The PDK used here is ASAP7 with modified .lib files: the timing, capacitance and power values were changed, while the .lef, .gds and wire RC files are unchanged. All results below are for the modified .lib, and differ from what the original PDK gives.

### config.mk
export PLATFORM = asap7
export DESIGN_NAME = fib_result_collector
export DESIGN_NICKNAME = d
export VERILOG_FILES = /design/src/rtl/fib_pkg.sv /design/src/rtl/fib_sync_fifo.sv /design/src/rtl/fib_result_collector.sv
export SDC_FILE = /design/constraint.sdc
export NUM_CORES = 1
export LEC_CHECK = 0
export BC_NLDM_LIB_FILES = /design/modified/asap7sc7p5t_AO_RVT_FF_nldm_211120.lib /design/modified/asap7sc7p5t_INVBUF_RVT_FF_nldm_220122.lib /design/modified/asap7sc7p5t_OA_RVT_FF_nldm_211120.lib /design/modified/asap7sc7p5t_SIMPLE_RVT_FF_nldm_211120.lib /design/modified/asap7sc7p5t_SEQ_RVT_FF_nldm_220123.lib
export BUFFER_PORTS_ARGS = -buffer_cell BUFx4_ASAP7_75t_R
export CAP_MARGIN = 25
export CELL_PAD_IN_SITES_DETAIL_PLACEMENT = 1
export CELL_PAD_IN_SITES_GLOBAL_PLACEMENT = 2
export CORE_UTILIZATION = 44
export CORNER = BC
export DETAILED_ROUTE_END_ITERATION = 12
export PLACE_DENSITY_LB_ADDON = 0.1
export SLEW_MARGIN = 0
export SYNTH_ARGS = -nofsm -noshare
export SYNTH_HDL_FRONTEND = slang
export SYNTH_SLANG_ARGS = --single-unit
### constraint.sdc
# times in ps, capacitances in fF
create_clock -name clk -period 610 [get_ports clk]
set_input_delay 30.5 -clock clk [delete_from_list [all_inputs] [get_ports clk]]
set_output_delay 30.5 -clock clk [all_outputs]
set_load 2 [all_outputs]
### src/rtl/fib_pkg.sv
// Types and widths shared between the Fibonacci stage and its result collector.
// A collector entry is a result tagged with the request index that produced it.
package fib_pkg;

   localparam int FIB_N_W    = 4;
   localparam int FIB_DATA_W = 32;

   typedef struct packed {
      logic [FIB_N_W-1:0]    n;
      logic [FIB_DATA_W-1:0] data;
   } fib_entry_t;

   function automatic fib_entry_t make_entry(input logic [FIB_N_W-1:0]    n_v,
                                             input logic [FIB_DATA_W-1:0] data_v);
      fib_entry_t e;
      e.n    = n_v;
      e.data = data_v;
      return e;
   endfunction

endpackage

### src/rtl/fib_sync_fifo.sv
// Generic show-ahead synchronous FIFO with register-array storage.
// Pointers carry one extra MSB so matching addresses can be told apart as full or empty.
module fib_sync_fifo #(
   parameter int WIDTH = 36,
   parameter int DEPTH = 8
) (
   input  logic                       clk,
   input  logic                       resetn,
   input  logic                       push_i,
   input  logic [WIDTH-1:0]           wdata_i,
   input  logic                       pop_i,
   output logic [WIDTH-1:0]           rdata_o,
   output logic                       full_o,
   output logic                       empty_o,
   output logic [$clog2(DEPTH+1)-1:0] level_o
);

   localparam int AW = $clog2(DEPTH);
   localparam int LW = $clog2(DEPTH+1);
   localparam logic [AW:0] PTR_ONE = 1;

   logic [AW:0]      wr_ptr_q, wr_ptr_d;
   logic [AW:0]      rd_ptr_q, rd_ptr_d;
   logic [WIDTH-1:0] mem_q [DEPTH];
   logic             do_push, do_pop;

   assign empty_o = (wr_ptr_q == rd_ptr_q);
   assign full_o  = (wr_ptr_q[AW] != rd_ptr_q[AW]) &&
                    (wr_ptr_q[AW-1:0] == rd_ptr_q[AW-1:0]);
   assign level_o = LW'(wr_ptr_q - rd_ptr_q);
   assign rdata_o = mem_q[rd_ptr_q[AW-1:0]];

   // A pop frees the slot a same-cycle push needs, so a full FIFO still accepts then.
   assign do_pop  = pop_i && !empty_o;
   assign do_push = push_i && (!full_o || do_pop);

   always_comb begin
      wr_ptr_d = wr_ptr_q;
      rd_ptr_d = rd_ptr_q;
      if (do_push) begin
         wr_ptr_d = wr_ptr_q + PTR_ONE;
      end
      if (do_pop) begin
         rd_ptr_d = rd_ptr_q + PTR_ONE;
      end
   end

   always_ff @(posedge clk) begin
      if (!resetn) begin
         wr_ptr_q <= '0;
         rd_ptr_q <= '0;
      end else begin
         wr_ptr_q <= wr_ptr_d;
         rd_ptr_q <= rd_ptr_d;
      end
   end

   always_ff @(posedge clk) begin
      if (do_push) begin
         mem_q[wr_ptr_q[AW-1:0]] <= wdata_i;
      end
   end

endmodule

### src/rtl/fib_result_collector.sv
// Captures every Fibonacci stage result once, tags it with its request index and
// queues it for a valid/ready consumer; results arriving while the queue is full are counted.
module fib_result_collector
   import fib_pkg::*;
#(
   parameter int DEPTH  = 8,
   parameter int DATA_W = FIB_DATA_W,
   parameter int N_W    = FIB_N_W,
   parameter int CNT_W  = 16
) (
   input  logic                       clk,
   input  logic                       resetn,
   input  logic                       start,
   input  logic [N_W-1:0]             n,
   input  logic [DATA_W-1:0]          data,
   output logic                       out_valid,
   input  logic                       out_ready,
   output logic [N_W-1:0]             out_n,
   output logic [DATA_W-1:0]          out_data,
   output logic [$clog2(DEPTH+1)-1:0] level,
   output logic                       full,
   output logic                       overflow,
   output logic [CNT_W-1:0]           drop_cnt,
   input  logic                       clr_ovf
);

   localparam int ENTRY_W = N_W + DATA_W;
   localparam logic [CNT_W-1:0] CNT_ONE = 1;

   logic               cap_vld_q;
   logic [N_W-1:0]     cap_n_q;
   logic               overflow_q, overflow_d;
   logic [CNT_W-1:0]   drop_cnt_q, drop_cnt_d;
   logic [ENTRY_W-1:0] head;
   logic               fifo_empty, fifo_full, pop, drop;

   // The stage's data register updates on the edge that samples start, so the result
   // for a request is on data during the cycle after start, while cap_vld_q is high.
   always_ff @(posedge clk) begin
      if (!resetn) begin
         cap_vld_q <= 1'b0;
         cap_n_q   <= '0;
      end else begin
         cap_vld_q <= start;
         cap_n_q   <= n;
      end
   end

   fib_sync_fifo #(
      .WIDTH (ENTRY_W),
      .DEPTH (DEPTH)
   ) u_fifo (
      .clk     (clk),
      .resetn  (resetn),
      .push_i  (cap_vld_q),
      .wdata_i ({cap_n_q, data}),
      .pop_i   (pop),
      .rdata_o (head),
      .full_o  (fifo_full),
      .empty_o (fifo_empty),
      .level_o (level)
   );

   // Handshake: out_valid stays high with a stable head until the consumer takes it;
   // an entry leaves on any rising edge where out_valid && out_ready.
   assign out_valid = !fifo_empty;
   assign pop       = out_valid && out_ready;
   assign out_n     = head[DATA_W +: N_W];
   assign out_data  = head[DATA_W-1:0];
   assign full      = fifo_full;
   assign drop      = cap_vld_q && fifo_full && !pop;

   always_comb begin
      overflow_d = overflow_q;
      drop_cnt_d = drop_cnt_q;
      if (clr_ovf) begin
         overflow_d = 1'b0;
         drop_cnt_d = '0;
      end else if (drop) begin
         overflow_d = 1'b1;
         if (drop_cnt_q != '1) begin
            drop_cnt_d = drop_cnt_q + CNT_ONE;
         end
      end
   end

   always_ff @(posedge clk) begin
      if (!resetn) begin
         overflow_q <= 1'b0;
         drop_cnt_q <= '0;
      end else begin
         overflow_q <= overflow_d;
         drop_cnt_q <= drop_cnt_d;
      end
   end

   assign overflow = overflow_q;
   assign drop_cnt = drop_cnt_q;

endmodule

### asap7_excerpts/config.mk
# Some lines of asap7/config.mk
# A value set with ?= is a default, which the design's own settings replace.
export DONT_USE_CELLS          = *x1p*_ASAP7* *xp*_ASAP7*
export DONT_USE_CELLS          += SDF* ICG*
export PLACE_DENSITY ?= 0.60
export MIN_ROUTING_LAYER       ?= M2
export MIN_CLK_ROUTING_LAYER   ?= M4
export MAX_ROUTING_LAYER       ?= M7
### asap7_excerpts/tech.lef
# Some lines of asap7/lef/asap7_tech_1x_201209.lef
LAYER M1
  TYPE ROUTING ;
  DIRECTION VERTICAL ;
  PITCH 0.036 ;
  WIDTH 0.018 ;
END M1
LAYER M2
  TYPE ROUTING ;
  DIRECTION HORIZONTAL ;
  WIDTH 0.018 ;
  PITCH 0.045 0.036 ;
END M2
LAYER M3
  TYPE ROUTING ;
  DIRECTION VERTICAL ;
  PITCH 0.036 ;
  WIDTH 0.018 ;
END M3
LAYER M4
  TYPE ROUTING ;
  DIRECTION HORIZONTAL ;
  PITCH 0.048 ;
  WIDTH 0.024 ;
END M4
LAYER M5
  TYPE ROUTING ;
  DIRECTION VERTICAL ;
  PITCH 0.048 ;
  WIDTH 0.024 ;
END M5
LAYER M6
  TYPE ROUTING ;
  DIRECTION HORIZONTAL ;
  PITCH 0.064 ;
  WIDTH 0.032 ;
END M6
LAYER M7
  TYPE ROUTING ;
  DIRECTION VERTICAL ;
  PITCH 0.064 ;
  WIDTH 0.032 ;
  TYPE ROUTING ;
  DIRECTION VERTICAL ;
END M7
# Some lines of asap7/lef/asap7sc7p5t_28_R_1x_220121a.lef
SITE asap7sc7p5t
  CLASS CORE ;
  SIZE 0.054 BY 0.270 ;
END asap7sc7p5t
### asap7_excerpts/setRC.tcl
# Some lines of asap7/setRC.tcl
# Resistance in kohm and capacitance in fF, per um of wire. Final timing uses extracted values instead.
set_layer_rc -layer M2 -resistance 4.62311E-02 -capacitance 1.84542E-01
set_layer_rc -layer M3 -resistance 3.63251E-02 -capacitance 1.53955E-01
set_layer_rc -layer M4 -resistance 2.03083E-02 -capacitance 1.89434E-01
set_layer_rc -layer M5 -resistance 1.93005E-02 -capacitance 1.71593E-01
set_layer_rc -layer M6 -resistance 1.18619E-02 -capacitance 1.76146E-01
set_layer_rc -layer M7 -resistance 1.25311E-02 -capacitance 1.47030E-01
set_wire_rc -signal -resistance 3.23151E-02 -capacitance 1.73323E-01
set_wire_rc -clock -resistance 5.13971E-02 -capacitance 1.44549E-01
### asap7_excerpts/modified/cells.lib
/* modified .lib: these are not the original PDK's values */
/* Excerpt of the modified library that the flow read. It holds, for a selection of cell families,
   the type with the most instances after synthesis (run 1). It also covers part of the worst setup
   path after layout (run 1). Delay tables are given for some arcs of that path, cut to the rows and
   columns near its slews and loads. Where several tables fit an arc's edges, the slowest sets its
   delay; tables that set no delay on this path are left out. The other tables are samples, cut to
   their first index points. Units and nominal conditions, the same in each file, are given once.
   Other cells, attributes and tables are omitted. */
/* /design/modified/asap7sc7p5t_AO_RVT_FF_nldm_211120.lib (modified) */
library (asap7sc7p5t_AO_RVT_FF_nldm_211120) {
  delay_model : table_lookup;
  capacitive_load_unit (1,ff);
  leakage_power_unit : "1pW";
  time_unit : "1ps";
  voltage_unit : "1V";
  input_threshold_pct_fall : 50;
  input_threshold_pct_rise : 50;
  nom_voltage : 0.77;
  output_threshold_pct_fall : 50;
  output_threshold_pct_rise : 50;
  slew_lower_threshold_pct_fall : 10;
  slew_lower_threshold_pct_rise : 10;
  slew_upper_threshold_pct_fall : 90;
  slew_upper_threshold_pct_rise : 90;
  lu_table_template (delay_template_7x7_x1) {
    variable_1 : input_net_transition;
    variable_2 : total_output_net_capacitance;
  }
  power_lut_template (power_template_7x7_x1) {
    variable_1 : input_transition_time;
    variable_2 : total_output_net_capacitance;
  }
  cell (AO21x1_ASAP7_75t_R) {
    area : 0.08748;
    leakage_power () {
      value : 94.3174;
    }
    pin (Y) {
      direction : output;
      function : "(A1 * A2) + (B)";
      timing () {
        related_pin : "A1";
        timing_sense : positive_unate;
        timing_type : combinational;
        cell_rise (delay_template_7x7_x1) {
          index_1 ("5, 10, 20");
          index_2 ("0.72, 1.44");
          values ( \
            "9.59829, 11.369", \
            "10.2817, 12.0553", \
            "11.4133, 13.2193" \
          );
        }
      }
      internal_power () {
        related_pin : "B";
        when : "(!A1 * !A2)";
        rise_power (power_template_7x7_x1) {
          index_1 ("5, 10");
          index_2 ("0.72, 1.44");
          values ( \
            "0.198055, 0.207373", \
            "0.188545, 0.196212" \
          );
        }
      }
    }
    pin (A1) {
      direction : input;
      capacitance : 0.868011;
    }
    pin (A2) {
      direction : input;
      capacitance : 0.887842;
    }
    pin (B) {
      direction : input;
      capacitance : 0.888248;
    }
  }
}
/* /design/modified/asap7sc7p5t_INVBUF_RVT_FF_nldm_220122.lib (modified) */
library (asap7sc7p5t_INVBUF_RVT_FF_nldm_211120) {
  lu_table_template (delay_template_7x7_x1) {
    variable_1 : input_net_transition;
    variable_2 : total_output_net_capacitance;
  }
  cell (BUFx2_ASAP7_75t_R) {
    area : 0.0729;
    leakage_power () {
      value : 74.8016;
    }
    pin (Y) {
      direction : output;
      function : "A";
    }
    pin (A) {
      direction : input;
      capacitance : 0.82517;
    }
  }
  cell (BUFx4_ASAP7_75t_R) {
    area : 0.10206;
    pin (Y) {
      direction : output;
      function : "A";
      timing () {
        related_pin : "A";
        timing_sense : positive_unate;
        timing_type : combinational;
        cell_fall (delay_template_7x7_x1) {
          index_1 ("5, 10");
          index_2 ("2.88, 5.76, 11.52");
          values ( \
            "13.0736, 14.8436, 17.7821", \
            "14.1125, 15.9148, 18.864" \
          );
        }
      }
    }
    pin (A) {
      direction : input;
      capacitance : 0.832211;
    }
  }
  cell (BUFx6f_ASAP7_75t_R) {
    area : 0.1458;
    pin (Y) {
      direction : output;
      function : "A";
      timing () {
        related_pin : "A";
        timing_sense : positive_unate;
        timing_type : combinational;
        cell_fall (delay_template_7x7_x1) {
          index_1 ("40, 80");
          index_2 ("46.08, 92.16, 184.32");
          values ( \
            "27.3798, 39.9571, 65.0096", \
            "32.0475, 44.6578, 69.6941" \
          );
        }
      }
    }
    pin (A) {
      direction : input;
      capacitance : 1.90642;
    }
  }
  cell (INVx1_ASAP7_75t_R) {
    area : 0.04374;
    leakage_power () {
      value : 48.272;
    }
    pin (Y) {
      direction : output;
      function : "!A";
      timing () {
        related_pin : "A";
        timing_sense : negative_unate;
        timing_type : combinational;
        cell_rise (delay_template_7x7_x1) {
          index_1 ("5, 10, 20");
          index_2 ("0.72, 1.44, 2.88");
          values ( \
            "3.14032, 4.33438, 6.67255", \
            "4.03397, 5.35117, 7.6788", \
            "5.29867, 7.04831, 9.80532" \
          );
        }
      }
    }
    pin (A) {
      direction : input;
      capacitance : 0.902505;
    }
  }
}
/* /design/modified/asap7sc7p5t_OA_RVT_FF_nldm_211120.lib (modified) */
library (asap7sc7p5t_OA_RVT_FF_nldm_211120) {
  lu_table_template (delay_template_7x7_x1) {
    variable_1 : input_net_transition;
    variable_2 : total_output_net_capacitance;
  }
  cell (OA211x2_ASAP7_75t_R) {
    area : 0.11664;
    pin (Y) {
      direction : output;
      function : "(A1 * B * C) + (A2 * B * C)";
      timing () {
        related_pin : "B";
        timing_sense : positive_unate;
        timing_type : combinational;
        when : "(A1 * A2 * C)";
        cell_fall (delay_template_7x7_x1) {
          index_1 ("160, 320");
          index_2 ("1.44, 2.88, 5.76");
          values ( \
            "66.585, 70.0698, 75.3852", \
            "91.9007, 95.8235, 101.782" \
          );
        }
      }
    }
    pin (A1) {
      direction : input;
      capacitance : 0.551989;
    }
    pin (A2) {
      direction : input;
      capacitance : 0.581827;
    }
    pin (B) {
      direction : input;
      capacitance : 0.445757;
    }
    pin (C) {
      direction : input;
      capacitance : 0.456206;
    }
  }
  cell (OA21x2_ASAP7_75t_R) {
    area : 0.10206;
    leakage_power () {
      value : 105.37;
    }
    pin (Y) {
      direction : output;
      function : "(A1 * B) + (A2 * B)";
      timing () {
        related_pin : "B";
        timing_sense : positive_unate;
        timing_type : combinational;
        when : "(A1 * A2)";
        cell_fall (delay_template_7x7_x1) {
          index_1 ("5, 10");
          index_2 ("1.44, 2.88");
          values ( \
            "12.7171, 14.8426", \
            "14.4179, 16.5172" \
          );
        }
      }
    }
    pin (A1) {
      direction : input;
      capacitance : 0.630724;
    }
    pin (A2) {
      direction : input;
      capacitance : 0.66146;
    }
    pin (B) {
      direction : input;
      capacitance : 0.649047;
    }
  }
}
/* /design/modified/asap7sc7p5t_SIMPLE_RVT_FF_nldm_211120.lib (modified) */
library (asap7sc7p5t_SIMPLE_RVT_FF_nldm_250407) {
  lu_table_template (delay_template_7x7) {
    variable_1 : input_net_transition;
    variable_2 : total_output_net_capacitance;
  }
  power_lut_template (power_template_7x7) {
    variable_1 : input_transition_time;
    variable_2 : total_output_net_capacitance;
  }
  cell (AND3x1_ASAP7_75t_R) {
    area : 0.08748;
    cell_leakage_power : 72.865;
    leakage_power () {
      value : 72.865;
    }
    pin (Y) {
      direction : output;
      function : "(A * B * C)";
      timing () {
        related_pin : "A";
        timing_sense : positive_unate;
        timing_type : combinational;
        cell_rise (delay_template_7x7) {
          index_1 ("5, 10, 20");
          index_2 ("0.72, 1.44, 2.88");
          values ( \
            "12.9879, 15.0987, 18.7031", \
            "14.0233, 16.1224, 19.7212", \
            "16.0757, 18.1859, 21.796" \
          );
        }
      }
    }
    pin (A) {
      direction : input;
      capacitance : 0.679455;
    }
    pin (B) {
      direction : input;
      capacitance : 0.636945;
    }
    pin (C) {
      direction : input;
      capacitance : 0.671234;
    }
  }
  cell (FAx1_ASAP7_75t_R) {
    area : 0.20412;
    cell_leakage_power : 151.247;
    leakage_power () {
      value : 151.247;
    }
    pin (CON) {
      direction : output;
      function : "(!A * !B) + (!A * !CI) + (!B * !CI)";
      timing () {
        related_pin : "A";
        timing_sense : negative_unate;
        timing_type : combinational;
        cell_rise (delay_template_7x7) {
          index_1 ("5, 10, 20");
          index_2 ("0.72, 1.44");
          values ( \
            "13.2033, 16.7564", \
            "14.4764, 18.0414", \
            "16.8051, 20.37" \
          );
        }
      }
    }
    pin (SN) {
      direction : output;
      function : "(A * B * !CI) + (A * !B * CI) + (!A * B * CI) + (!A * !B * !CI)";
    }
    pin (A) {
      direction : input;
      capacitance : 2.88102;
    }
    pin (B) {
      direction : input;
      capacitance : 3.16119;
    }
    pin (CI) {
      direction : input;
      capacitance : 2.32832;
    }
  }
  cell (NAND2x1_ASAP7_75t_R) {
    area : 0.08748;
    cell_leakage_power : 95.6599;
    leakage_power () {
      value : 95.6599;
    }
    pin (Y) {
      direction : output;
      function : "(!A) + (!B)";
      timing () {
        related_pin : "A";
        timing_sense : negative_unate;
        timing_type : combinational;
        cell_rise (delay_template_7x7) {
          index_1 ("5, 10");
          index_2 ("0.72, 1.44");
          values ( \
            "8.22024, 10.3426", \
            "9.95762, 12.0927" \
          );
        }
      }
      internal_power () {
        related_pin : "B";
        rise_power (power_template_7x7) {
          index_1 ("5, 10");
          index_2 ("0.72, 1.44, 2.88");
          values ( \
            "0.258992, 0.283162, 0.305277", \
            "0.236216, 0.257186, 0.281577" \
          );
        }
      }
    }
    pin (A) {
      direction : input;
      capacitance : 1.57531;
    }
    pin (B) {
      direction : input;
      capacitance : 1.5776;
    }
  }
  cell (NOR2x1_ASAP7_75t_R) {
    area : 0.08748;
    cell_leakage_power : 44.038;
    leakage_power () {
      value : 44.038;
    }
    pin (Y) {
      direction : output;
      function : "(!A * !B)";
      timing () {
        related_pin : "A";
        timing_sense : negative_unate;
        timing_type : combinational;
        cell_rise (delay_template_7x7) {
          index_1 ("5, 10");
          index_2 ("0.72, 1.44, 2.88");
          values ( \
            "8.03138, 10.2675, 14.6409", \
            "9.47399, 11.7814, 16.1768" \
          );
        }
      }
    }
    pin (A) {
      direction : input;
      capacitance : 1.49253;
    }
    pin (B) {
      direction : input;
      capacitance : 1.51274;
    }
  }
  cell (OR3x1_ASAP7_75t_R) {
    area : 0.08748;
    cell_leakage_power : 91.7364;
    leakage_power () {
      value : 91.7364;
    }
    pin (Y) {
      direction : output;
      function : "(A) + (B) + (C)";
      timing () {
        related_pin : "B";
        timing_sense : positive_unate;
        timing_type : combinational;
        cell_fall (delay_template_7x7) {
          index_1 ("10, 20");
          index_2 ("0.72, 1.44, 2.88");
          values ( \
            "15.8143, 17.8094, 21.1268", \
            "17.5303, 19.5238, 22.8483" \
          );
        }
      }
    }
    pin (A) {
      direction : input;
      capacitance : 0.784434;
    }
    pin (B) {
      direction : input;
      capacitance : 0.735824;
    }
    pin (C) {
      direction : input;
      capacitance : 0.775522;
    }
  }
  cell (XNOR2x2_ASAP7_75t_R) {
    area : 0.16038;
    cell_leakage_power : 216.111;
    leakage_power () {
      value : 216.111;
    }
    pin (Y) {
      direction : output;
      function : "(A * B) + (!A * !B)";
      timing () {
        related_pin : "A";
        timing_sense : non_unate;
        timing_type : combinational;
        cell_rise (delay_template_7x7) {
          index_1 ("5, 10");
          index_2 ("1.44, 2.88, 5.76");
          values ( \
            "16.1735, 17.9421, 21.1173", \
            "17.0747, 18.8475, 22.0196" \
          );
        }
      }
    }
    pin (A) {
      direction : input;
      capacitance : 1.17964;
    }
    pin (B) {
      direction : input;
      capacitance : 1.10563;
    }
  }
}
/* /design/modified/asap7sc7p5t_SEQ_RVT_FF_nldm_220123.lib (modified) */
library (asap7sc7p5t_SEQ_RVT_FF_nldm_220123) {
  lu_table_template (delay_template_7x7) {
    variable_1 : input_net_transition;
    variable_2 : total_output_net_capacitance;
  }
  power_lut_template (passive_power_template_7x1) {
    variable_1 : input_transition_time;
  }
  cell (DFFHQNx1_ASAP7_75t_R) {
    area : 0.2916;
    leakage_power () {
      value : 122.065;
    }
    pin (QN) {
      direction : output;
      function : "IQN";
    }
    pin (CLK) {
      direction : input;
      capacitance : 0.783015;
      internal_power () {
        when : "(!D * !QN)";
        fall_power (passive_power_template_7x1) {
          index_1 ("5, 10");
          values ( \
            "1.24819, 1.23812" \
          );
        }
      }
    }
    pin (D) {
      direction : input;
      capacitance : 0.932025;
    }
    ff (IQN,IQNN) {
      clocked_on : "CLK";
      next_state : "!D";
    }
  }
  cell (DFFHQNx3_ASAP7_75t_R) {
    area : 0.32076;
    pin (QN) {
      direction : output;
      function : "IQN";
      timing () {
        related_pin : "CLK";
        timing_sense : non_unate;
        timing_type : rising_edge;
        cell_fall (delay_template_7x7) {
          index_1 ("10, 20");
          index_2 ("23.04, 46.08");
          values ( \
            "57.773, 73.3865", \
            "59.8221, 75.447" \
          );
        }
      }
    }
    pin (CLK) {
      direction : input;
      capacitance : 0.783261;
    }
    pin (D) {
      direction : input;
      capacitance : 0.932462;
    }
    ff (IQN,IQNN) {
      clocked_on : "CLK";
      next_state : "!D";
    }
  }
}
Results with the modified .lib:
## Yosys cells after proc, flatten, opt, wreduce, memory -nomap -nowiden

Memories as Yosys holds them, arrays and structs flattened. A register that Yosys moved wholly into a read port is not among the register bits.
Cells that the tools add are included.

- Memories kept: 1
- Bits in registers: 30
- Memory bits (writable): 288
- Logic and storage cells: 32
- Input port bits: 41

Memories:

| name | depth | bits a word | read ports | clocked after memory_dff | write ports | RTL line | RTL |
|---|---|---|---|---|---|---|---|
| u_fifo.mem_q | 8 | 36 | 1 | 1 | 1 | fib_sync_fifo.sv:24 | `logic [WIDTH-1:0] mem_q [DEPTH];` |

- Equal/unequal tests: 4
- Mux-type cells: 4
- Bitwise operators: 1
- $add $sub $neg: 4
- Reductions and logical operators: 12

Operator list:

| cell | count |
|---|---|
| adder 16 x 1 -> 16 bit (second input constant) | 1 |
| != test 16 bit (second input constant) | 1 |
| adder 4 x 1 -> 4 bit (second input constant) | 2 |
| logical AND 1 bit | 6 |
| 2-to-1 mux 3 bit | 2 |
| equality test 4 bit | 1 |
| subtractor 4 bit | 1 |
| equality test 3 bit | 1 |
| zero test 1 bit | 3 |
| 2-to-1 mux 1 bit | 2 |
| AND reduction 2 bit | 1 |
| OR reduction 2 bit | 1 |
| logical OR 1 bit | 1 |
| != test 1 bit | 1 |
| NOT 1 bit | 1 |

## Depth between registers and ports, before layout

Gate-level depths: netlist (run 1).

- Depth after elaboration: 8
- Depth in mapped cells: 9
- Mapped depth without buffers: 5

## By module

From an unflattened synthesis (run 1), not the netlist that was laid out.

- Cell total of the unflattened synthesis: 1562
- Area total of the unflattened synthesis: 210.754 um2

Modules (own cells, without submodules):

| module | area an instance (um2) | cells an instance | times used | sequential area each (um2) |
|---|---|---|---|---|
| fib_sync_fifo | 195.795 | 1445 | 1 | 87.188 |
| fib_result_collector | 14.959 | 117 | 1 | 6.415 |

## Least setup slack after synthesis (run 1)

Ideal clock, no wire load.

- Path kind: register -> register
- From: register u_fifo.rd_ptr_q[1]
- To: memory u_fifo.mem_q[2][33]
- Period minus slack after synthesis: 205.9 ps
- Arrival time: 194.5 ps
- Setup time: 11.4 ps
- Path buffers: 3
- Stages on the path, launching flop included: 9
- Slack: 404.1 ps
- Cell sequence: DFFHQNx1 -> XOR2x2 -> OR5x2 -> BUFx6f -> AND5x1 -> BUFx6f -> BUFx12f -> NAND2x1 -> OA21x2

- Cells in the longest elaborated chain, start to end: 8
- Elaborated cells between the ends (all ways): 11
- Classes of those cells: eq/ne (2); mux (2); reduce/logical (7)

RTL lines:

| what | RTL line | RTL |
|---|---|---|
| start, declared | fib_sync_fifo.sv:23 | `logic [AW:0] rd_ptr_q, rd_ptr_d;` |
| start signal, assigned | fib_sync_fifo.sv:54 | `rd_ptr_q <= rd_ptr_d;` |
| equality test 4 bit | fib_sync_fifo.sv:27 | `assign empty_o = (wr_ptr_q == rd_ptr_q);` |
| zero test 1 bit | fib_sync_fifo.sv:34, fib_result_collector.sv:66 |  |
| logical AND 1 bit | fib_result_collector.sv:67 | `assign pop = out_valid && out_ready;` |
| logical AND 1 bit | fib_sync_fifo.sv:34 | `assign do_pop = pop_i && !empty_o;` |
| logical OR 1 bit * | fib_sync_fifo.sv:35 | `assign do_push = push_i && (!full_o \|\| do_pop);` |
| logical AND 1 bit * | fib_sync_fifo.sv:35 |  |
| 2-to-1 mux 1 bit * | fib_sync_fifo.sv:59 | `if (do_push) begin` |
| 2-to-1 mux 1 bit (implied by the code) * | fib_sync_fifo.sv:60 | `mem_q[wr_ptr_q[AW-1:0]] <= wdata_i;` |
| end, declared | fib_sync_fifo.sv:24 |  |

Every way passes the cells marked *; elsewhere a longest branch is shown, timed or not.

## The excerpt's cells in the synthesized netlist (run 1)

Cells by type:

| cell type | count | area of all instances (um2) |
|---|---|---|
| DFFHQNx1 | 321 | 93.604 |
| AO21x1 | 250 | 21.870 |
| NAND2x1 | 208 | 18.196 |
| INVx1 | 152 | 6.648 |
| NOR2x1 | 138 | 12.072 |
| OA21x2 | 135 | 13.778 |
| OA211x2 | 112 | 13.064 |
| BUFx2 | 100 | 7.290 |
| AND3x1 | 82 | 7.173 |
| OR3x1 | 39 | 3.412 |
| BUFx6f | 12 | 1.750 |
| XNOR2x2 | 5 | 0.802 |
| FAx1 | 2 | 0.408 |
| types not in the excerpt (17) | 137 | 15.746 |
| total | 1693 | 215.813 |

## Worst setup path after layout (run 1), arc by arc

With extracted wires. A load is pins plus wire; the timer also models wire resistance, so a delay can differ from the table's value at that load.

- Path kind: register -> output
- Launch clock arrival: 53.2 ps

Arcs:

| cell type | arc | transitions | wire delay to the input (ps) | input slew (ps) | output load (fF) | arc delay (ps) | output arrival (ps) |
|---|---|---|---|---|---|---|---|
| DFFHQNx3 | CLK->QN | rise->fall | 0.0 | 17.6 | 28.61 | 56.4 | 109.6 |
| BUFx6f | A->Y | fall->fall | 3.2 | 57.8 | 132.30 | 33.9 | 146.8 |
| OA211x2 | B->Y | fall->fall | 85.6 | 272.6 | 0.79 | 82.7 | 315.0 |
| OR3x1 | B->Y | fall->fall | 0.1 | 17.0 | 0.75 | 17.1 | 332.1 |
| OA21x2 | B->Y | fall->fall | 0.1 | 8.0 | 1.12 | 13.2 | 345.4 |
| BUFx4 | A->Y | fall->fall | 0.1 | 8.7 | 2.12 | 13.3 | 358.9 |

- Arrival time: 359.1 ps
- Data required time: 579.5 ps
- Slack: 220.4 ps

Results with the modified .lib:
==> impl_metrics.prom, run 1 <==
# TYPE chip_impl_metric gauge
chip_impl_info{name="endpoint_kind",value="primary output"} 1
chip_impl_metric{name="measured_slew_at_the_worst_slew_check_pin",unit="ps"} 285.4
chip_impl_metric{name="ioPinCount",unit=""} 100
chip_impl_metric{name="avgSynthCellArea",unit="µm²"} 0.1275
chip_impl_metric{name="area_used_by_multi_input_combinational_logic",unit="µm²"} 104.3
chip_impl_metric{name="placed_cell_area",unit="µm²"} 222.0
chip_impl_metric{name="numClockSinks",unit=""} 321
chip_impl_metric{name="layout_min_cycle_time",unit="ps"} 389.6
chip_impl_info{name="run_status",value="complete, no violations"} 1
chip_impl_metric{name="nNetsFinal",unit=""} 1793
chip_impl_metric{name="netlist.area_leader.share",unit=""} 0.4337
chip_impl_info{name="critical_path.startpoint_type",value="flip-flop"} 1
chip_impl_metric{name="fin_ws",unit="ps"} 220.4
chip_impl_metric{name="cp.required",unit="ps"} 580
chip_impl_metric{name="synth_seq_area_share",unit=""} 0.4337
chip_impl_metric{name="antenna_cells",unit=""} 0
chip_impl_metric{name="routed_via_density",unit=""} 7.515
chip_impl_metric{name="core_region_area",unit="µm²"} 483.0
chip_impl_metric{name="synthCells",unit=""} 1693
chip_impl_metric{name="p_per_area",unit="mW/mm²"} 13500
chip_impl_metric{name="die_h",unit="µm"} 24.15
chip_impl_info{name="rsz0062_at_grt",value="false"} 1
chip_impl_metric{name="clock_skew_after_layout",unit="ps"} 8.555
chip_impl_metric{name="buffer_ports.inserted",unit=""} 99
chip_impl_metric{name="fp.dieW",unit="µm"} 24.15
chip_impl_metric{name="max_clock_freq",unit="MHz"} 2567
chip_impl_metric{name="layout_worst_path_cycle_share",unit=""} 0.6387
chip_impl_metric{name="dieArea",unit="µm²"} 583.0
chip_impl_metric{name="ctsLongestPathBuffers",unit=""} 3
chip_impl_metric{name="clk_latency",unit="ps"} 53
chip_impl_metric{name="synth_seq_cells",unit=""} 321
chip_impl_metric{name="final-seq-area",unit="µm²"} 93.66
chip_impl_metric{name="clkSlewWorstSetupHoldPaths",unit="ps"} 18
chip_impl_metric{name="aggregate_global_route_resource_usage",unit=""} 0.09450
chip_impl_metric{name="wl_per_cell",unit="µm"} 2.403
chip_impl_metric{name="remaining_drc_errors",unit=""} 0
chip_impl_metric{name="post_place_worst_slack",unit="ps"} 240.9
chip_impl_metric{name="timing.final.setup_violations",unit=""} 0
chip_impl_metric{name="worst-path-max-fanout",unit=""} 123
chip_impl_metric{name="critical_path_arrival",unit="ps"} 359
chip_impl_metric{name="max_slew_margin",unit=""} 0.1080
chip_impl_metric{name="grt_pass1_wl",unit="mm"} 7.232
chip_impl_metric{name="fillerInstances",unit=""} 3120
chip_impl_metric{name="final-hold-violation-count",unit=""} 0
chip_impl_metric{name="number_of_optimization_iterations_in_the_first_detailed_route_pass",unit=""} 4
chip_impl_info{name="synth_largest_area_cell",value="DFFHQNx1_ASAP7_75t_R"} 1
chip_impl_metric{name="drt-total-wl",unit="mm"} 4.616
chip_impl_metric{name="finalInstanceArea",unit="µm²"} 232.4
chip_impl_metric{name="gp_congestion",unit=""} 0.5297
chip_impl_metric{name="slew_violations",unit=""} 0
chip_impl_metric{name="max_cap_viol_count",unit=""} 0
chip_impl_metric{name="cts_resized",unit=""} 0
chip_impl_metric{name="std_cell_rows",unit=""} 81
chip_impl_metric{name="maximum_vdd_drop",unit="mV"} 7.794
chip_impl_metric{name="dr_total_vias",unit=""} 14436
chip_impl_metric{name="cts.htree.levels",unit=""} 1
chip_impl_info{name="cell_chain_critical_path",value="BUFx6f, OA211x2, OR3x1, OA21x2, BUFx4"} 1
chip_impl_metric{name="grt_max_degree",unit=""} 124
chip_impl_metric{name="m2_layer_wirelength_in_the_final_routing",unit="mm"} 2.158
chip_impl_info{name="timing.critical_path.slowest_stage_cell",value="OA211x2_ASAP7_75t_R"} 1
chip_impl_metric{name="dpl.hpwl",unit="mm"} 2.776
chip_impl_info{name="layout_commonest_cell",value="DFFHQNx1_ASAP7_75t_R"} 1
chip_impl_metric{name="initial_utilization",unit=""} 0.4468
chip_impl_metric{name="cts_inserted_buffers",unit=""} 17
chip_impl_metric{name="synth.yosys.warnings",unit=""} 1
chip_impl_metric{name="drtIter0Drc",unit=""} 257
chip_impl_metric{name="syn_nets",unit=""} 1736
chip_impl_info{name="cts_tree",value="built"} 1
chip_impl_info{name="holdCritPathClass",value="in -> reg"} 1
chip_impl_metric{name="critical-path-max-stage-delay",unit="ps"} 83
chip_impl_metric{name="grt_pass1_vias",unit=""} 13827
chip_impl_info{name="crit_type",value="reg -> out"} 1
chip_impl_metric{name="leakage_power_of_the_design",unit="nW"} 155.5
chip_impl_metric{name="ys_types",unit=""} 30
chip_impl_metric{name="timing.setup.tns",unit="ps"} 0
chip_impl_metric{name="layout.core_utilization",unit=""} 0.4812
chip_impl_metric{name="gr_overflow_total",unit=""} 0
chip_impl_metric{name="synth_area",unit="µm²"} 215.8
chip_impl_metric{name="ratio_of_cells_with_drive_above_1_in_the_final_layout",unit=""} 0.2894
chip_impl_info{name="final_cell_mix",value="DFFHQNx1_ASAP7_75t_R, AO21x1_ASAP7_75t_R, NAND2x1_ASAP7_75t_R"} 1
chip_impl_metric{name="wire_length_on_m3",unit="mm"} 2.104
chip_impl_info{name="post_synth_main_area_contributors",value="DFFHQNx1_ASAP7_75t_R, AO21x1_ASAP7_75t_R, NAND2x1_ASAP7_75t_R, OA21x2_ASAP7_75t_R, OA211x2_ASAP7_75t_R"} 1
chip_impl_info{name="cts-root-buf",value="BUFx8_ASAP7_75t_R"} 1
chip_impl_metric{name="syn2layout_area_growth",unit="%"} 7.709
chip_impl_metric{name="postRouteAntennaNets",unit=""} 0
chip_impl_metric{name="routed-wl-m4",unit="µm"} 250
what timing repair did:
action / 4_1_cts / 5_1_grt
hold endpoints to repair: 156 / 3
hold buffers: 47 / 2
setup buffers: 0 / 0
metal layers:
| layer | GRT usage | up-vias | part of all wire |
|---|---|---|---|
| M6 | 0 | 0 | 0 |
| M2 | 0.2451 | 8131 | 0.47 |
| M4 | 0.01502 | 86 | 0.054 |
| M5 | 0.01640 | 0 | 0.022 |
| M1 | - | 5733 | - |
| M7 | 0 | - | 0 |
| M3 | 0.1848 | 486 | 0.46 |
through the flow:
step / instances / power (mW) / hold WS [ps]
after CTS: 1919 / 3.154 / 0.7803
after global routing: 1921 / 3.198 / 0.2613
after global placement: 1840 / 2.424 / 29.59
after detailed placement: 1844 / 2.429 / 29.83
final: 1921 / 3.137 / 1.446
after floorplan: 1693 / 2.301 / 28.58
sequential cells by signal (all words and copies together), names as in the netlist, named ones only:
register,cells
cap_n_q,4
cap_vld_q,1
drop_cnt,16
overflow,1
u_fifo.mem_q,288
u_fifo.rd_ptr_q,4
u_fifo.wr_ptr_q,4
power by group:
| group | switching [mW] | leakage, nW | internal [mW] |
|---|---|---|---|
| Sequential | 0.102 | 38.5 | 1.62 |
| Combinational | 0.244 | 111 | 0.420 |
| Clock | 0.397 | 5.81 | 0.350 |
| Total | 0.743 | 155 | 2.39 |
worst max-delay path, delay by kind of cell (launching register included):
family | cells | cell delay [ps]
and+or+nand+nor | 1 | 17
DFF | 1 | 56
buffers and inverters | 2 | 47
AOI/OAI and AO/OA | 2 | 96
cell usage after synthesis, drive strengths merged:
cell and instances:
AND5 4, AOI21 7, DFFHQN 321, XOR2 5, NOR3 2, NAND2 210, OR5 4, OR4 4
NAND3 3, OR3 39, AND3 82, AO21 250, AND2 14, INV 152, NOR2 138, AND4 4
OA211 112, OAI21 37, FA 2, OA21 135, XNOR2 5, BUF 129, OR2 34
cell families after synthesis:
family	after synthesis	share of synthesized area
and+or+nand+nor	538	0.2226
buffers and inverters	281	0.08485
xor gates and xnor gates	10	0.007431
adders and majority gates	2	0.001892
AOI/OAI and AO/OA	541	0.2495
DFF	321	0.4337
worst paths after layout:
check / slack [ps] / to / from / depth (start not counted)
hold / removal: 1 / u_fifo.mem_q[1][5]$_DFFE_PP_ / data[5] / 3
setup reg to reg: 222 / u_fifo.mem_q[6][5]$_DFFE_PP_ / u_fifo.rd_ptr_q[1]$_SDFFE_PN0P_ / 5
hold reg to reg: 30 / overflow$_SDFFE_PP0P_ / overflow$_SDFFE_PP0P_ / 1
setup / recovery: 220 / out_data[22] / flip-flop / 5
layout make-up:
type                       instances  area share
clock buffer                      22     0.02490
clock inverter                     6    0.004579
inverter                         152     0.02860
multi-input combinational       1091      0.4485
sequential                       321      0.4029
tap                              162     0.02032
timing repair buffer             167     0.07012
(Power assumes the default switching activity.)
==> run 2, diff against run 1 <==
CORE_UTILIZATION = 37   (was 44)
clock period = 320 ps   (was 610 ps; I/O delays follow)
Results with the modified .lib:
==> run 2 against run 1 <==
Compared with the run above: worst hold slack improved by 1.1 ps; worst setup slack got worse by 210 ps; count of clock-buffer cells in the layout rose by 2; largest cell class unchanged; largest power group unchanged; utilization fell by 6.6 points.
==> impl_metrics.prom, run 2 (synthesis gave the netlist of run 1 again) <==
# TYPE chip_impl_metric gauge
chip_impl_info{name="endpoint_kind",value="primary output"} 1
chip_impl_info{name="critical_path.startpoint_type",value="flip-flop"} 1
chip_impl_metric{name="fillerInstances",unit=""} 3571
chip_impl_metric{name="cts_resized",unit=""} 0
chip_impl_metric{name="remaining_drc_errors",unit=""} 0
chip_impl_info{name="rsz0062_at_grt",value="false"} 1
chip_impl_info{name="run_status",value="complete, no violations"} 1
chip_impl_metric{name="initial_utilization",unit=""} 0.3729
chip_impl_metric{name="core_region_area",unit="µm²"} 578.7
chip_impl_metric{name="cp.required",unit="ps"} 304
chip_impl_metric{name="gr_overflow_total",unit=""} 0
chip_impl_metric{name="layout_worst_path_cycle_share",unit=""} 0.9612
chip_impl_metric{name="std_cell_rows",unit=""} 89
chip_impl_metric{name="max_slew_margin",unit=""} 0.2555
chip_impl_metric{name="ratio_of_cells_with_drive_above_1_in_the_final_layout",unit=""} 0.3247
chip_impl_metric{name="numClockSinks",unit=""} 321
chip_impl_info{name="timing.critical_path.slowest_stage_cell",value="OA211x2_ASAP7_75t_R"} 1
chip_impl_metric{name="placedCellCount",unit=""} 1877
chip_impl_info{name="crit_type",value="reg -> out"} 1
chip_impl_metric{name="maximum_vdd_drop",unit="mV"} 6.584
chip_impl_info{name="timing.rr.start",value="u_fifo.rd_ptr_q[1]$_SDFFE_PN0P_"} 1
chip_impl_info{name="holdCritPathClass",value="in -> reg"} 1
chip_impl_metric{name="measured_slew_at_the_worst_slew_check_pin",unit="ps"} 238.2
chip_impl_metric{name="grt_pass1_wl",unit="mm"} 7.619
chip_impl_metric{name="gp_congestion",unit=""} 0.5343
chip_impl_metric{name="clkSlewWorstSetupHoldPaths",unit="ps"} 16
chip_impl_metric{name="layout_min_cycle_time",unit="ps"} 307.6
chip_impl_metric{name="r2r_setup_slack",unit="ps"} 23
chip_impl_metric{name="dr_total_vias",unit=""} 14753
chip_impl_info{name="cts_tree",value="built"} 1
chip_impl_metric{name="buffer_ports.inserted",unit=""} 99
chip_impl_metric{name="dieArea",unit="µm²"} 683.9
chip_impl_metric{name="fp.dieW",unit="µm"} 26.15
chip_impl_metric{name="ioPinCount",unit=""} 100
chip_impl_metric{name="timing.setup.tns",unit="ps"} 0
chip_impl_metric{name="p_per_area",unit="mW/mm²"} 25490
chip_impl_metric{name="critical_path_arrival",unit="ps"} 292
chip_impl_metric{name="cts_inserted_buffers",unit=""} 17
chip_impl_metric{name="max_cap_viol_count",unit=""} 0
chip_impl_metric{name="worst-path-max-fanout",unit=""} 95
chip_impl_metric{name="routed_via_density",unit=""} 7.271
chip_impl_metric{name="postCtsSetupBuffers",unit=""} 0
chip_impl_metric{name="leakage_power_of_the_design",unit="nW"} 160.2
chip_impl_metric{name="clock_skew_after_layout",unit="ps"} 7.377
chip_impl_metric{name="nNetsFinal",unit=""} 1885
chip_impl_metric{name="aggregate_global_route_resource_usage",unit=""} 0.08791
chip_impl_metric{name="critical-path-max-stage-delay",unit="ps"} 61
chip_impl_metric{name="wl_per_cell",unit="µm"} 2.482
chip_impl_metric{name="r2r.worst_path.cells",unit=""} 7
chip_impl_info{name="min-delay-start",value="data[6]"} 1
chip_impl_info{name="cts-root-buf",value="BUFx8_ASAP7_75t_R"} 1
chip_impl_metric{name="final_cells",unit=""} 2029
chip_impl_info{name="final_cell_mix",value="DFFHQNx1_ASAP7_75t_R, AO21x1_ASAP7_75t_R, NAND2x1_ASAP7_75t_R"} 1
chip_impl_metric{name="drt-total-wl",unit="mm"} 5.036
chip_impl_info{name="worst_hold_path.endpoint",value="u_fifo.mem_q[1][6]$_DFFE_PP_"} 1
chip_impl_metric{name="die_h",unit="µm"} 26.15
chip_impl_metric{name="drtIter0Drc",unit=""} 281
chip_impl_metric{name="grt_pass1_vias",unit=""} 13997
chip_impl_metric{name="ctsLongestPathBuffers",unit=""} 3
chip_impl_metric{name="final-hold-violation-count",unit=""} 0
chip_impl_metric{name="clk_latency",unit="ps"} 51
chip_impl_metric{name="grt_max_degree",unit=""} 96
chip_impl_metric{name="syn2layout_area_growth",unit="%"} 11.32
chip_impl_info{name="layout_commonest_cell",value="DFFHQNx1_ASAP7_75t_R"} 1
chip_impl_metric{name="dpl.hpwl",unit="mm"} 2.974
chip_impl_metric{name="min_delay_path_depth",unit=""} 4
chip_impl_metric{name="cts.htree.levels",unit=""} 1
chip_impl_metric{name="max_clock_freq",unit="MHz"} 3251
chip_impl_metric{name="slew_violations",unit=""} 0
chip_impl_metric{name="number_of_optimization_iterations_in_the_first_detailed_route_pass",unit=""} 5
chip_impl_metric{name="timing.final.setup_violations",unit=""} 0
chip_impl_info{name="regToRegEndpoint",value="u_fifo.mem_q[2][15]$_DFFE_PP_"} 1
chip_impl_metric{name="postRouteAntennaNets",unit=""} 0
chip_impl_metric{name="layout.core_utilization",unit=""} 0.4151
chip_impl_info{name="cell_chain_critical_path",value="BUFx6f, OA211x2, OR3x1, OA21x2, BUFx4"} 1
chip_impl_metric{name="path_buf_inv",unit=""} 2
chip_impl_metric{name="largest_register_ff_count",unit=""} 288
chip_impl_info{name="cpLargestDelayFamily",value="compound AO/OA/AOI/OAI gates"} 1
chip_impl_metric{name="antenna_cells",unit=""} 0
[run 2: changes by cell type in the layout (fill, tap and decap cells not counted)]
cell and delta:
BUFx12_ASAP7_75t_R -1, BUFx12f_ASAP7_75t_R -1, BUFx2_ASAP7_75t_R +73, BUFx24_ASAP7_75t_R +1, BUFx3_ASAP7_75t_R +15, BUFx4f_ASAP7_75t_R +1, BUFx6f_ASAP7_75t_R +6, CKINVDCx14_ASAP7_75t_R -1
CKINVDCx5p33_ASAP7_75t_R +2, CKINVDCx8_ASAP7_75t_R -1, INVx3_ASAP7_75t_R -3, INVx4_ASAP7_75t_R +2, INVx6_ASAP7_75t_R -1
[run 2: worst min-delay path: cells and delay by family]
family	cells	cell delay (ps)
AOI/OAI and AO/OA	1	14
buffers and inverters	3	31
[run 2: timing repair]
action                                 in CTS  in global routing
hold buffers                              121                  2
setup endpoints to repair                   0                  0
endpoints found under the hold margin     277                  2
[run 2: layer usage]
metal | vias to the layer above | routed length [µm] | global-route usage
M7 | - | 0 | 0
M6 | 0 | 0 | 0
M5 | 0 | 96 | 0.01309
M4 | 96 | 241 | 0.01360
M3 | 429 | 2394 | 0.1806
M2 | 8311 | 2304 | 0.2187
M1 | 5917 | - | -
[run 2: worst max-delay path by stage]
stage	to	from	depth (start not counted)	slack [ps]
after floorplan	u_fifo.mem_q[2][33]$_DFFE_PP_	u_fifo.rd_ptr_q[1]$_SDFFE_PN0P_	8	114
after global placement	u_fifo.mem_q[2][35]$_DFFE_PP_	u_fifo.rd_ptr_q[1]$_SDFFE_PN0P_	7	49
after detailed placement	u_fifo.mem_q[2][35]$_DFFE_PP_	u_fifo.rd_ptr_q[1]$_SDFFE_PN0P_	7	39
after CTS	u_fifo.mem_q[2][35]$_DFFE_PP_	u_fifo.rd_ptr_q[1]$_SDFFE_PN0P_	7	38
after global routing	out_data[18]	flip-flop	5	3
final	out_data[18]	flip-flop	5	12
[run 2: per-stage QoR]
stage          hold WS, ps  instance area [µm²]  setup slack, ps  power (mW)
6_report             2.532                240.2            12.42       6.123
4_1_cts            0.09904                239.9            38.21       6.153
2_1_floorplan        16.69                215.8            114.1       4.387
3_3_place_gp         29.56                223.5            48.70       4.626
5_1_grt             0.2260                240.2            3.224       6.237
3_5_place_dp         29.65                223.5            38.72       4.630
[run 2: where the power goes]
group	internal [mW]	switching, mW
Combinational	0.832	0.491
Sequential	3.10	0.184
Clock	0.762	0.755
[run 2: final cells by class]
| class | count | area [µm²] | share of cell area |
|---|---|---|---|
| timing repair buffer | 259 | 22.95 | 0.09553 |
| inverter | 152 | 6.648 | 0.02767 |
| sequential | 321 | 93.66 | 0.3899 |
| clock buffer | 24 | 6.707 | 0.02792 |
| multi-input combinational | 1091 | 104.3 | 0.4340 |
| clock inverter | 4 | 0.8165 | 0.003399 |
| tap | 178 | 5.190 | 0.02161 |
==> run 3, diff against run 2 <==
CORE_UTILIZATION = 38   (was 37)
CTS_BUF_LIST = BUFx4_ASAP7_75t_R BUFx8_ASAP7_75t_R   (was not set)
Results with the modified .lib:
==> run 3 against run 2 <==
Compared with the run above: register-to-register slack improved by 11 ps; count of clock-buffer cells in the layout rose by 27; total power rose by 0.85%; final area barely moved; largest cell class unchanged; die area fell by 2.4%; sequential power barely moved; first-iteration DRC count rose by 16%; fmax rose by 7.4%; wire length rose by 2.8%.
==> impl_metrics.prom, run 3 (synthesis gave the netlist of run 1 again) <==
# TYPE chip_impl_metric gauge
chip_impl_info{name="run_status",value="complete, no violations"} 1
chip_impl_metric{name="drtIter0Drc",unit=""} 327
chip_impl_metric{name="final-hold-violation-count",unit=""} 0
chip_impl_metric{name="final-seq-area",unit="µm²"} 93.66
chip_impl_metric{name="fillerInstances",unit=""} 3445
chip_impl_info{name="rsz0062_at_grt",value="false"} 1
chip_impl_metric{name="layout.core_utilization",unit=""} 0.4306
chip_impl_metric{name="placed_cell_area",unit="µm²"} 224.2
chip_impl_metric{name="fp.dieW",unit="µm"} 25.83
chip_impl_metric{name="leakage_power_of_the_design",unit="nW"} 160.2
chip_impl_metric{name="std_cell_rows",unit=""} 87
chip_impl_metric{name="area_used_by_multi_input_combinational_logic",unit="µm²"} 104.3
chip_impl_info{name="crit_type",value="reg -> reg"} 1
chip_impl_metric{name="ratio_of_cells_with_drive_above_1_in_the_final_layout",unit=""} 0.3305
chip_impl_metric{name="core_region_area",unit="µm²"} 558.1
chip_impl_metric{name="p_per_area",unit="mW/mm²"} 25690
chip_impl_metric{name="share_of_power_burned_in_the_clock_network",unit=""} 0.256
chip_impl_metric{name="ioPinCount",unit=""} 100
chip_impl_metric{name="combinationalPowerShare",unit=""} 0.210
chip_impl_metric{name="max_cap_viol_count",unit=""} 0
chip_impl_metric{name="grt_pass1_vias",unit=""} 14464
chip_impl_metric{name="antenna_cells",unit=""} 0
chip_impl_metric{name="number_of_optimization_iterations_in_the_first_detailed_route_pass",unit=""} 4
chip_impl_metric{name="postCtsSetupBuffers",unit=""} 0
chip_impl_metric{name="p_sw_frac",unit=""} 0.2315
chip_impl_metric{name="p_seq_frac",unit=""} 0.534
chip_impl_info{name="final_cell_mix",value="DFFHQNx1_ASAP7_75t_R, AO21x1_ASAP7_75t_R, NAND2x1_ASAP7_75t_R"} 1
chip_impl_info{name="critical_path.startpoint_type",value="flip-flop"} 1
chip_impl_metric{name="numClockSinks",unit=""} 321
chip_impl_metric{name="timing.setup.tns",unit="ps"} 0
chip_impl_metric{name="worst-path-max-fanout",unit=""} 36
chip_impl_info{name="holdCritPathClass",value="in -> reg"} 1
chip_impl_metric{name="gr_overflow_total",unit=""} 0
chip_impl_metric{name="routed_via_density",unit=""} 7.353
chip_impl_metric{name="cts_inserted_buffers",unit=""} 37
chip_impl_metric{name="slew_violations",unit=""} 0
chip_impl_metric{name="aggregate_global_route_resource_usage",unit=""} 0.09339
chip_impl_metric{name="layout_min_cycle_time",unit="ps"} 286.4
chip_impl_metric{name="grt_pass1_wl",unit="mm"} 7.945
chip_impl_metric{name="dieArea",unit="µm²"} 667.2
chip_impl_metric{name="dpl.hpwl",unit="mm"} 3.020
chip_impl_metric{name="buffer_ports.inserted",unit=""} 99
chip_impl_metric{name="dr_total_vias",unit=""} 15007
chip_impl_info{name="cts_tree",value="built"} 1
chip_impl_metric{name="clk_latency",unit="ps"} 48
chip_impl_metric{name="initial_utilization",unit=""} 0.3867
chip_impl_metric{name="timing.final.setup_violations",unit=""} 0
chip_impl_metric{name="clkSlewWorstSetupHoldPaths",unit="ps"} 11
chip_impl_metric{name="ctsLongestPathBuffers",unit=""} 3
chip_impl_metric{name="remaining_drc_errors",unit=""} 0
chip_impl_info{name="layout_commonest_cell",value="DFFHQNx1_ASAP7_75t_R"} 1
chip_impl_metric{name="cts.htree.levels",unit=""} 2
chip_impl_metric{name="p_sw",unit="mW"} 1.429
chip_impl_metric{name="die_h",unit="µm"} 25.83
chip_impl_info{name="endpoint_kind",value="flip-flop"} 1
chip_impl_metric{name="cell_internal_pwr",unit="mW"} 4.746
chip_impl_metric{name="postRouteAntennaNets",unit=""} 0
chip_impl_metric{name="nNetsFinal",unit=""} 1889
chip_impl_metric{name="critical_path_arrival",unit="ps"} 326
chip_impl_metric{name="maximum_vdd_drop",unit="mV"} 4.793
chip_impl_metric{name="max_slew_margin",unit=""} 0.5771
chip_impl_metric{name="max_clock_freq",unit="MHz"} 3491
chip_impl_metric{name="cp.required",unit="ps"} 359
chip_impl_metric{name="finalInstanceArea",unit="µm²"} 240.3
chip_impl_metric{name="largest_register_ff_count",unit=""} 288
chip_impl_metric{name="wl_per_cell",unit="µm"} 2.537
chip_impl_metric{name="gp_congestion",unit=""} 0.5273
chip_impl_metric{name="clock_skew_after_layout",unit="ps"} 3.914
chip_impl_metric{name="syn2layout_area_growth",unit="%"} 11.36
chip_impl_metric{name="measured_slew_at_the_worst_slew_check_pin",unit="ps"} 135.3
chip_impl_metric{name="layout_worst_path_cycle_share",unit=""} 0.8951
chip_impl_metric{name="drt-total-wl",unit="mm"} 5.177
chip_impl_info{name="cts-root-buf",value="BUFx8_ASAP7_75t_R"} 1
chip_impl_metric{name="grt_max_degree",unit=""} 101
==> run 3: path summary, 6_finish.rpt <==
check	startpoint	end	slack, ps	cells after the start
setup / recovery	u_fifo.wr_ptr_q[2]$_SDFFE_PN0P_	u_fifo.mem_q[3][32]$_DFFE_PP_	34	6
setup reg to reg	u_fifo.wr_ptr_q[2]$_SDFFE_PN0P_	u_fifo.mem_q[3][32]$_DFFE_PP_	34	6
hold reg to reg	overflow$_SDFFE_PP0P_	overflow$_SDFFE_PP0P_	30	1
hold / removal	resetn	drop_cnt[13]$_SDFFE_PP0P_	4	4
==> run 3: cell type report <==
class,count,area share
clock buffers,51,0.03349
clock inverters,9,0.002487
inverters,152,0.02766
multi-input cells,1091,0.4338
flip-flops and latches,321,0.3897
well taps,174,0.02111
repair buffers,243,0.09173
==> run 3: stage by stage <==
stage                     worst slack [ps]  cells  hold WS, ps  power, mW
after floorplan                      114.1   1693        16.69      4.387
after global placement               36.44   1877        29.54      4.632
after detailed placement             36.74   1878        29.59      4.635
after CTS                            37.87   2041       0.7085      6.204
after global routing                 25.27   2041       0.9472      6.304
final                                33.57   2041        3.872      6.175
==> run 3: worst max-delay path, stage by stage (launching register included) <==
cell,delay [ps]
DFFHQNx1_ASAP7_75t_R,51
XOR2x2_ASAP7_75t_R,27
OR5x2_ASAP7_75t_R,61
BUFx3_ASAP7_75t_R,32
NAND2x1_ASAP7_75t_R,21
BUFx3_ASAP7_75t_R,30
OA21x2_ASAP7_75t_R,28
==> run 3: layer usage <==
metal | part of all wire | wire (µm) | up-vias | GRT usage
M1 | - | - | 5938 | -
M2 | 0.45 | 2326 | 8497 | 0.2294
M3 | 0.47 | 2455 | 457 | 0.1873
M4 | 0.051 | 266 | 113 | 0.01740
M5 | 0.025 | 128 | 2 | 0.02015
M6 | 0 | 0 | 0 | 0
M7 | 0 | 0 | - | 0
==> run 3: power by group through the flow <==
stage / Sequential [mW] / Combinational (mW) / Clock (mW)
after floorplan: 3.36 / 1.03 / 0
after global placement: 3.37 / 1.26 / 0
after detailed placement: 3.37 / 1.26 / 0
after CTS: 3.30 / 1.30 / 1.60
after global routing: 3.31 / 1.35 / 1.65
final: 3.30 / 1.30 / 1.58
==> run 3: what timing repair did <==
| action | 4_1_cts | 5_1_grt |
|---|---|---|
| gates resized for setup | 0 | 0 |
| hold buffers | 103 | 0 |
| hold endpoints to repair | 273 | 0 |
